<file path="config.mk">
export PLATFORM = asap7
export DESIGN_NAME = demux_fifo_router
export DESIGN_NICKNAME = d
export VERILOG_FILES = /design/src/rtl/router_pkg.sv /design/src/rtl/thresh_fifo.sv /design/src/rtl/demux_fifo_router.sv
export SDC_FILE = /design/constraint.sdc
export NUM_CORES = 1
export LEC_CHECK = 0
export ABC_AREA = 0
export ABC_CLOCK_PERIOD_IN_PS = 390
export BUFFER_PORTS_ARGS = -buffer_cell BUFx2_ASAP7_75t_R
export CELL_PAD_IN_SITES_DETAIL_PLACEMENT = 0
export CELL_PAD_IN_SITES_GLOBAL_PLACEMENT = 2
export CORE_ASPECT_RATIO = 1.2
export CORE_MARGIN = 1
export CORE_UTILIZATION = 39
export CORNER = TC
export DETAILED_ROUTE_END_ITERATION = 12
export HOLD_SLACK_MARGIN = 2.0
export PLACE_DENSITY = 0.86
export RECOVER_POWER = 50
export SYNTH_ARGS = -nofsm -noshare
export SYNTH_HDL_FRONTEND = slang
export SYNTH_SLANG_ARGS = --single-unit
</file>
<file path="constraint.sdc">
# times in ps, capacitances in fF
create_clock -name clk -period 390 [get_ports clk]
set_input_delay 19.5 -clock clk [delete_from_list [all_inputs] [get_ports clk]]
set_output_delay 19.5 -clock clk [all_outputs]
set_load 1 [all_outputs]
</file>
<file path="src/rtl/router_pkg.sv">
// Shared types and helpers for demux_fifo_router.
// The optional occupancy port is enabled by ROUTER_OCCUPANCY_OUT_EN.
package router_pkg;

    // Control FSM encodings; the numeric values are visible to software.
    typedef enum logic [2:0] {
        ST_RESET  = 3'd0,
        ST_INIT   = 3'd1,
        ST_IDLE   = 3'd2,
        ST_ACTIVE = 3'd3,
        ST_ERROR  = 3'd4
    } state_t;

    // A count must reach 2**ptr_l, so it needs one bit more than a pointer.
    function automatic int cnt_width(input int ptr_l);
        return ptr_l + 1;
    endfunction

endpackage

</file>
<file path="src/rtl/thresh_fifo.sv">
// One destination FIFO: storage, wrapping pointers, occupancy count,
// registered read port, almost-full/almost-empty flags and error pulses.
module thresh_fifo
    import router_pkg::*;
#(
    parameter int DATA_W = 6,
    parameter int PTR_L  = 2,
    localparam int CNT_W = cnt_width(PTR_L)
) (
    input  logic              clk,
    input  logic              reset_i,
    input  logic              push_i,
    input  logic              pop_i,
    input  logic [DATA_W-1:0] wdata_i,
    input  logic [PTR_L-1:0]  thr_full_i,
    input  logic [PTR_L-1:0]  thr_empty_i,
    output logic [DATA_W-1:0] rdata_o,
    output logic              rvalid_o,
    output logic [CNT_W-1:0]  count_o,
    output logic              almost_full_o,
    output logic              almost_empty_o,
    output logic              overflow_o,
    output logic              underflow_o
);

    localparam int DEPTH = 1 << PTR_L;

    logic [DATA_W-1:0] mem_q [DEPTH];
    logic [PTR_L-1:0]  wr_ptr_q, rd_ptr_q;
    logic [CNT_W-1:0]  count_q, count_d;
    logic [DATA_W-1:0] rdata_q;
    logic              rvalid_q;
    logic              full, empty, push_ok, pop_ok;

    assign full  = (count_q == CNT_W'(DEPTH));
    assign empty = (count_q == '0);

    // A pop on a full FIFO frees the slot the simultaneous push needs.
    assign push_ok     = push_i && (!full || pop_i);
    // No bypass: a push into an empty FIFO cannot satisfy the same-cycle pop.
    assign pop_ok      = pop_i && !empty;
    assign overflow_o  = push_i && full && !pop_i;
    assign underflow_o = pop_i && empty;

    // Next occupancy from the accepted push/pop pair.
    always_comb begin
        // NOTE: every combinational output gets a default first so no latch is inferred.
        count_d = count_q;
        if (push_ok && !pop_ok)
            count_d = count_q + CNT_W'(1);
        else if (!push_ok && pop_ok)
            count_d = count_q - CNT_W'(1);
    end

    // Word storage.
    always_ff @(posedge clk) begin
        // NOTE: storage is not reset; the cleared pointers make stale words unreachable.
        if (push_ok && !reset_i)
            mem_q[wr_ptr_q] <= wdata_i;
    end

    // Pointers, count and registered read port.
    always_ff @(posedge clk) begin
        // NOTE: sequential state uses non-blocking assignments so every register samples pre-edge values.
        if (reset_i) begin
            wr_ptr_q <= '0;
            rd_ptr_q <= '0;
            count_q  <= '0;
            rdata_q  <= '0;
            rvalid_q <= 1'b0;
        end else begin
            if (push_ok)
                wr_ptr_q <= wr_ptr_q + PTR_L'(1);
            if (pop_ok) begin
                rd_ptr_q <= rd_ptr_q + PTR_L'(1);
                rdata_q  <= mem_q[rd_ptr_q];
            end
            rvalid_q <= pop_ok;
            count_q  <= count_d;
        end
    end

    assign rdata_o        = rdata_q;
    assign rvalid_o       = rvalid_q;
    assign count_o        = count_q;
    assign almost_full_o  = (count_q >= {1'b0, thr_full_i});
    assign almost_empty_o = (count_q <= {1'b0, thr_empty_i});

endmodule

</file>
<file path="src/rtl/demux_fifo_router.sv">
// Demultiplexes one word stream into NUM_DEST threshold FIFOs by the
// destination field in the word MSBs, with a status FSM and sticky errors.
// Define ROUTER_OCCUPANCY_OUT_EN to expose the per-destination counts.
module demux_fifo_router
    import router_pkg::*;
#(
    parameter int DATA_W    = 6,
    parameter int NUM_DEST  = 2,
    parameter int DEST_BITS = $clog2(NUM_DEST),
    parameter int PTR_L     = 2
) (
    input  logic                         clk,
    input  logic                         reset,
    input  logic                         init,
    input  logic [NUM_DEST*PTR_L-1:0]    umbral_full,
    input  logic [NUM_DEST*PTR_L-1:0]    umbral_empty,
    input  logic [DATA_W-1:0]            data_in,
    input  logic                         push_data_in,
    input  logic [NUM_DEST-1:0]          pop,
    output logic [NUM_DEST*DATA_W-1:0]   data_out,
    output logic [NUM_DEST-1:0]          valid_out,
    output logic [NUM_DEST-1:0]          almost_full,
    output logic [NUM_DEST-1:0]          almost_empty,
    output logic                         pause,
    output logic [NUM_DEST-1:0]          errors,
    output logic                         error_out,
    output logic                         active_out,
    output logic                         idle_out
`ifdef ROUTER_OCCUPANCY_OUT_EN
    ,
    output logic [NUM_DEST*(PTR_L+1)-1:0] occupancy
`endif
);

    localparam int CNT_W = cnt_width(PTR_L);

    state_t                      state_q, state_d;
    logic [NUM_DEST*PTR_L-1:0]   thr_full_q, thr_empty_q;
    logic [NUM_DEST-1:0]         errors_q, errors_d;
    logic [NUM_DEST-1:0]         overflow, underflow;
    logic [NUM_DEST*CNT_W-1:0]   cnt_flat;
    logic [DEST_BITS-1:0]        dest;
    logic                        accept, any_count, err_new;
    logic                        error_q, active_q, idle_q;

    assign dest      = data_in[DATA_W-1 -: DEST_BITS];
    assign accept    = (state_q == ST_IDLE) || (state_q == ST_ACTIVE);
    assign any_count = |cnt_flat;
    assign err_new   = |((overflow | underflow) & ~errors_q);

    for (genvar d = 0; d < NUM_DEST; d++) begin : g_fifo
        thresh_fifo #(
            .DATA_W (DATA_W),
            .PTR_L  (PTR_L)
        ) u_fifo (
            .clk            (clk),
            .reset_i        (reset),
            .push_i         (push_data_in && accept && (dest == DEST_BITS'(d))),
            .pop_i          (pop[d]),
            .wdata_i        (data_in),
            .thr_full_i     (thr_full_q[d*PTR_L +: PTR_L]),
            .thr_empty_i    (thr_empty_q[d*PTR_L +: PTR_L]),
            .rdata_o        (data_out[d*DATA_W +: DATA_W]),
            .rvalid_o       (valid_out[d]),
            .count_o        (cnt_flat[d*CNT_W +: CNT_W]),
            .almost_full_o  (almost_full[d]),
            .almost_empty_o (almost_empty[d]),
            .overflow_o     (overflow[d]),
            .underflow_o    (underflow[d])
        );
    end

    // Thresholds follow the inputs for as long as the FSM sits in INIT.
    always_ff @(posedge clk) begin
        if (reset) begin
            thr_full_q  <= '0;
            thr_empty_q <= '0;
        end else if (state_q == ST_INIT) begin
            thr_full_q  <= umbral_full;
            thr_empty_q <= umbral_empty;
        end
    end

    // Sticky errors; leaving ERROR through INIT wipes them.
    always_comb begin
        errors_d = errors_q | overflow | underflow;
        if ((state_q == ST_ERROR) && init)
            errors_d = '0;
    end

    always_ff @(posedge clk) begin
        if (reset)
            errors_q <= '0;
        else
            errors_q <= errors_d;
    end

    // Next-state selection; init outranks a same-cycle error.
    always_comb begin
        state_d = state_q;
        case (state_q)
            ST_RESET:  state_d = ST_INIT;
            ST_INIT:   if (!init) state_d = ST_IDLE;
            ST_IDLE: begin
                if (init)                           state_d = ST_INIT;
                else if (err_new)                   state_d = ST_ERROR;
                else if (push_data_in || any_count) state_d = ST_ACTIVE;
            end
            ST_ACTIVE: begin
                if (init)                             state_d = ST_INIT;
                else if (err_new)                     state_d = ST_ERROR;
                else if (!any_count && !push_data_in) state_d = ST_IDLE;
            end
            ST_ERROR:  if (init) state_d = ST_INIT;
            default:   state_d = ST_RESET;
        endcase
    end

    // State register with status outputs registered alongside it.
    always_ff @(posedge clk) begin
        if (reset) begin
            state_q  <= ST_RESET;
            error_q  <= 1'b0;
            active_q <= 1'b0;
            idle_q   <= 1'b0;
        end else begin
            state_q  <= state_d;
            error_q  <= (state_d == ST_ERROR);
            active_q <= (state_d == ST_ACTIVE);
            idle_q   <= (state_d == ST_IDLE);
        end
    end

    assign errors     = errors_q;
    assign pause      = |almost_full;
    assign error_out  = error_q;
    assign active_out = active_q;
    assign idle_out   = idle_q;

`ifdef ROUTER_OCCUPANCY_OUT_EN
    assign occupancy = cnt_flat;
`endif

endmodule

</file>
==> results of run 1 <==
## cell usage after synthesis
| cell type | count |
|---|---|
| AOI211x1 | 4 |
| XNOR2x2 | 3 |
| AND2x2 | 26 |
| AND3x1 | 11 |
| MAJx2 | 3 |
| NAND2x1 | 85 |
| AND4x1 | 6 |
| AO221x1 | 1 |
| OA31x2 | 1 |
| DFFHQNx1 | 91 |
| AOI21x1 | 5 |
| XOR2x2 | 1 |
| OR4x1 | 3 |
| OAI21x1 | 5 |
| OR3x1 | 15 |
| BUFx6f | 5 |
| AND5x1 | 3 |
| BUFx3 | 5 |
| OA21x2 | 59 |
| NOR3x1 | 3 |
| AO21x1 | 8 |
| INVx5 | 1 |
| BUFx2 | 26 |
| INVx1 | 62 |
| NOR2x1 | 8 |
| OA211x2 | 38 |
| OR5x1 | 8 |
| OR2x2 | 2 |
## cell families (layout without fill, tap and decap cells)
kind of cell | after synthesis | after routing | share of synthesized area
adders and majority gates | 3 | 3 | 0.006311
xor gates and xnor gates | 4 | 4 | 0.01029
buffers and inverters | 99 | 154 | 0.09420
AOI/OAI and AO/OA | 121 | 121 | 0.2146
DFF | 91 | 91 | 0.4254
and+or+nand+nor | 170 | 170 | 0.2492
## area by class of cell
class                           instances  area (um^2)
Multi-Input combinational cell        298        29.96
Timing Repair Buffer                   75        5.570
Clock buffer                           13        2.070
Tap cell                              102        2.974
Sequential cell                        91        26.54
Clock inverter                          3       0.5832
Fill cell                             779        87.87
Inverter                               63        2.814
## worst paths after layout
kind                             endpoint  slack (ps)  cells past startpoint
min reg2reg  g_fifo[1].u_fifo.mem_q[2][5]          51                      1
max reg2reg  g_fifo[0].u_fifo.mem_q[1][0]          59                      5
max          g_fifo[0].u_fifo.mem_q[1][0]          59                      5
min           g_fifo[1].u_fifo.count_o[2]           5                      4
## critical path, cell delays in order (launching register included)
cell and delay [ps]:
DFFHQNx1 82, INVx5 17, OR4x1 72, OR5x1 93, NAND2x1 25, OA21x2 25
## stage by stage
stage	power, W	hold WS, ps	setup WS, ps	utilization
after floorplan	0.0004381	30.34	97.98	-
after global placement	0.0004566	50.81	71.06	0.4156
after detailed placement	0.0004577	51.27	62.28	0.4156
after CTS	0.0006684	2.155	61.19	0.4439
after global routing	0.0006835	2.520	49.86	0.4452
final	0.0006653	5.430	58.88	0.4452
## report_power, final
group | switching (W) | internal, W | total, W
Clock | 0.000103 | 0.000112 | 0.000215
Combinational | 0.0000520 | 0.0000709 | 0.000123
Sequential | 0.0000192 | 0.000308 | 0.000327
Total | 0.000175 | 0.000491 | 0.000665
## routing by layer
metal	up-vias	GRT usage	share of wire
M6	0	0	0
M7	-	0	0
M1	1717	-	-
M2	2284	0.1434	0.41
M5	0	0.02013	0.026
M3	154	0.1434	0.50
M4	27	0.01791	0.063
## flip-flops by register name, indices dropped and copies added (netlist names)
register,count
thr_empty_q,4
g_fifo.u_fifo.rd_ptr_q,4
g_fifo.u_fifo.rdata_o,12
g_fifo.u_fifo.count_o,6
active_out,1
state_q,3
g_fifo.u_fifo.wr_ptr_q,4
idle_out,1
errors,2
g_fifo.u_fifo.rvalid_o,2
g_fifo.u_fifo.mem_q,48
thr_full_q,4
==> results.md, run 1 <==
- Chip width: 13.54 um
- Worst setup startpoint: state_q[2]
- Initial core utilization: 0.3938
- Io pins: 44
- Max-slew violation count: 0
- Status: finished, final reports clean
- MaxCap Viol Count: 0
- Pwr/cell area: about 9400 nW/um^2
- DR iter-0 viols: 70
- Crit path DAT: approximately 380 ps
- GPL Wtd Cong: between 0.5 and 0.6
- Worst ir drop on vdd: between 2000 and 3000 uV
- CP max FO: 12
- Leak: 65.66 nW
- Vias after detailed routing: 4182
- Synth Instances: 488
- Synth Net Count: between 500 and 600
- Vias per cell: roughly 6.5
- Diodes inserted: 0
- DP HPWL: 806.8 um
- CTS buffer count: 9
- Share of layout cells above drive strength 1: 0.4144
- Setup TNS: 0 ps
- Post-Layout Inst Area: slightly above 70 um^2
- Post-CTS resize count: 0
- Clock Skew: ~4.7 ps
- Worst-path clk slew: 29 ps
- Root buf cell: BUFx4
- Cts hold-fix bufs: 25
- Area growth from synthesis to layout: 13.04%
- Unique masters post-synth: 28
- WL M4: 72 um
- CP startpoint kind: flop
- Layout Cells excl Fill: approximately 650
- Global Route Usage Sum: 0.06703
- WL/cell: between 1.5 and 2 um
- Post-synth top area share: 0.4254
- Placed Instances: about 600
- Final ANT Viol Nets: 0
- Sequential area share after synthesis: 0.4254
- Die height: 15.85 um
- Commonest cells after routing, fill and taps aside: DFFHQNx1 (91), NAND2x1 (85), BUFx2 (73)
- Largest net degree at the start of global routing: 26
- # DRC: 0
- CP endpoint kind: flop
- Number of synthesized register bits: about 90
- Required time worst endpoint: around 440 ps
- H-Tree Depth: 3
- Vias in the first global route: a little under 4000
- First-pass GRT wire length: around 1900 um
- RSZ-0062 raised after global routing: false
- DP Area: 65.83 um^2
- Clk sinks: 91
- Wl on M2: roughly 460 um
- Row cnt: 51
- Avg Cell Area, Syn: between 0.1 and 0.15 um^2
- Minimum clock period: 331.1 ps
- Total number of yosys warnings: 1
- Commonest non-fill, non-tap cell in the layout: DFFHQNx1
- Dominant cell type by area after synthesis: DFFHQNx1
- Min-delay src: pop[1]
- Nets: 558
- Core area: approximately 160 um^2
- Die area: 214.7 um^2
- Final Cycle Share: 0.8490
- CTS tree: done
- Port bufs: 43
- Setup Buffers After CTS: 0
- Critical path class: flop to flop
- Synth area leaders: DFFHQNx1 (43%), NAND2x1 (12%), OA21x2 (9.7%), OA211x2 (7.1%), INVx1 (4.3%)
- Final setup fails: 0
- Syn Std Cell Area: 62.37 um^2
- Relative slew slack: 0.3734
- Routed wl M3: approximately 570 um
- Achievable Freq: approximately 3.0 GHz
- Worst-Skew Late Latency: about 66 ps
- Routed WL: around 1100 um
- Worst flop-to-flop path startpoint: state_q[2]
- Worst-case clock buffer depth: 2
- Hold Violations, Final: 0
- Worst slew pin tran: between 200 and 250 ps
- Initial DRT Pass Iterations: 2
- Worst Hold Class: primary input to flop
- Overflow after GRT: 0
Note: power is estimated with default switching activity, not from simulation.
==> inputs of run 2 (changes only) <==
- ABC_CLOCK_PERIOD_IN_PS: 390 -> 340
- clock period: 390 -> 340 ps (I/O delays scaled with it)
==> results.md, run 2 (synthesis gave the netlist of run 1 again) <==
- Nets: 567 (was 558)
- DP HPWL: 800.1 um (was 806.8 um)
- CP startpoint kind: flop (unchanged)
- Vias per cell: 6.384 (was 6.484)
- Worst-case clock buffer depth: 2 (unchanged)
- Cts hold-fix bufs: 28 (was 25)
- Routed WL: 1132 um (was 1135 um)
- CP max FO: 11 (was 12)
- MaxCap Viol Count: 0 (unchanged)
- Hold Violations, Final: 0 (unchanged)
- Initial core utilization: 0.3938 (unchanged)
- Worst Hold Class: primary input to flop (unchanged)
- H-Tree Depth: 3 (unchanged)
- Relative slew slack: 0.5679 (was 0.3734)
- Crit path DAT: 353 ps (was 384 ps)
- CP endpoint kind: flop (unchanged)
- Worst-path clk slew: 28 ps (was 29 ps)
- Status: finished, final reports clean (unchanged)
- Vias after detailed routing: 4175 (was 4182)
- Global Route Usage Sum: 0.06633 (was 0.06703)
- RSZ-0062 raised after global routing: false (unchanged)
- Grt peak-use layer: M2 (was M3)
- Worst ir drop on vdd: 2519 uV (was 2979 uV)
- # DRC: 0 (unchanged)
- Achievable Freq: 3.329 GHz (was 3.020 GHz)
- Commonest cells after routing, fill and taps aside: DFFHQNx1 (91), NAND2x1 (85), BUFx2 (78) (was DFFHQNx1 (91), NAND2x1 (85), BUFx2 (73))
- Largest reg by FF count: g_fifo.u_fifo.mem_q (unchanged)
- Core area: 158.4 um^2 (unchanged)
- Largest register FFs: 48 (unchanged)
- Die height: 15.85 um (unchanged)
- Sw frac: 0.2546 (was 0.2624)
- Layout Cells excl Fill: 654 (was 645)
- Reg power frac: 0.486 (was 0.492)
- CTS buffer count: 9 (unchanged)
- Setup TNS: 0 ps (unchanged)
- Final Cycle Share: 0.8836 (was 0.8490)
- Post-layout util: 0.4482 (was 0.4452)
- Placed Instances: 608 (was 601)
- Clk sinks: 91 (unchanged)
- M2 Usage GRT: 0.1503 (was 0.1434)
- Die area: 214.7 um^2 (unchanged)
- Max-slew violation count: 0 (unchanged)
- Psw: 0.0001946 W (was 0.0001746 W)
- Post-CTS resize count: 0 (unchanged)
- Share of layout cells above drive strength 1: 0.4239 (was 0.4144)
- Root buf cell: BUFx4 (unchanged)
- Worst slew pin tran: 138.3 ps (was 200.5 ps)
- Chip width: 13.54 um (unchanged)
- Commonest non-fill, non-tap cell in the layout: DFFHQNx1 (unchanged)
- Critical path class: flop to flop (unchanged)
- Slowest stage delay, CP: 90 ps (was 93 ps)
- WL/cell: 1.731 um (was 1.760 um)
- Setup Buffers After CTS: 0 (unchanged)
- Initial DRT Pass Iterations: 3 (was 2)
- Final ANT Viol Nets: 0 (unchanged)
- Io pins: 44 (unchanged)
- DR iter-0 viols: 107 (was 70)
- Required time worst endpoint: 393 ps (was 443 ps)
- Largest net degree at the start of global routing: 26 (unchanged)
- Pwr/cell area: 10770 nW/um^2 (was 9435 nW/um^2)
- Clock share of power: 0.320 (was 0.324)
- GPL Wtd Cong: 0.5159 (was 0.5224)
- Diodes inserted: 0 (unchanged)
- Crit path max-delay cell type: OR5x1 (unchanged)
- Overflow after GRT: 0 (unchanged)
- CTS tree: done (unchanged)
- Minimum clock period: 300.4 ps (was 331.1 ps)
- Pwr Total: 0.0007644 W (was 0.0006653 W)
- Comb pwr share: 0.194 (was 0.185)
- Internal Power: 0.0005697 W (was 0.0004906 W)
- Area growth from synthesis to layout: 13.82% (was 13.04%)
- First-pass GRT wire length: 1833 um (was 1850 um)
- Worst-Skew Late Latency: 65 ps (was 66 ps)
- Clock Skew: 4.414 ps (was 4.674 ps)
- Port bufs: 43 (unchanged)
- Leak: 66.88 nW (was 65.66 nW)
- Final setup fails: 0 (unchanged)
- Vias in the first global route: 3957 (was 3958)
- Row cnt: 51 (unchanged)
- Crit-path cells: INVx5 > OR4x1 > OR5x1 > NAND2x1 > OA21x2 (unchanged)
- M3 Track Usage GR: 0.1350 (was 0.1434)
- M4 GRT Util: 0.01697 (was 0.01791)
==> run 2: layout make-up <==
type	instances	area [um^2]
Fill cell	808	87.39
Multi-Input combinational cell	298	29.96
Sequential cell	91	26.54
Timing Repair Buffer	84	6.269
Tap cell	102	2.974
Inverter	63	2.814
Clock buffer	14	2.231
Clock inverter	2	0.2041
==> run 2: final timing paths <==
| check | startpoint | end | slack, ps | depth (start not counted) |
|---|---|---|---|---|
| hold / removal | data_in[2] | g_fifo[1].u_fifo.mem_q[1][2] | 5 | 3 |
| hold reg to reg | g_fifo[1].u_fifo.mem_q[1][5] | g_fifo[1].u_fifo.mem_q[1][5] | 50 | 1 |
| setup reg to reg | state_q[2] | g_fifo[1].u_fifo.mem_q[1][0] | 40 | 5 |
| setup / recovery | state_q[2] | g_fifo[1].u_fifo.mem_q[1][0] | 40 | 5 |
==> run 2: power groups by stage <==
stage / clock, W / combinational [W] / sequential, W
after floorplan: 0 / 0.000122 / 0.000381
after CTS: 0.000248 / 0.000150 / 0.000371
after global placement: 0 / 0.000143 / 0.000385
after global routing: 0.000257 / 0.000157 / 0.000373
after detailed placement: 0 / 0.000144 / 0.000385
final: 0.000245 / 0.000149 / 0.000371
==> run 2: critical path, delay by kind of cell, from the launching register on <==
| kind | cells | cell delay, ps |
|---|---|---|
| compound gates | 1 | 24 |
| buf+inv | 1 | 17 |
| simple gates | 3 | 164 |
| flops | 1 | 81 |
==> run 2: per-stage QoR <==
stage	area (um^2)	hold slack [ps]	worst slack, ps
floorplan	62.37	27.84	47.98
global placement	66.44	50.83	44.27
detailed placement	66.44	50.15	39.38
CTS	70.92	2.084	39.75
global route	70.99	2.628	28.72
finish	70.99	4.821	39.57
==> run 2: metal layers <==
metal | up-vias | wire [um]
M1 | 1735 | -
M2 | 2261 | 485
M3 | 153 | 547
M4 | 26 | 69
M5 | 0 | 30
M6 | 0 | 0
M7 | - | 0
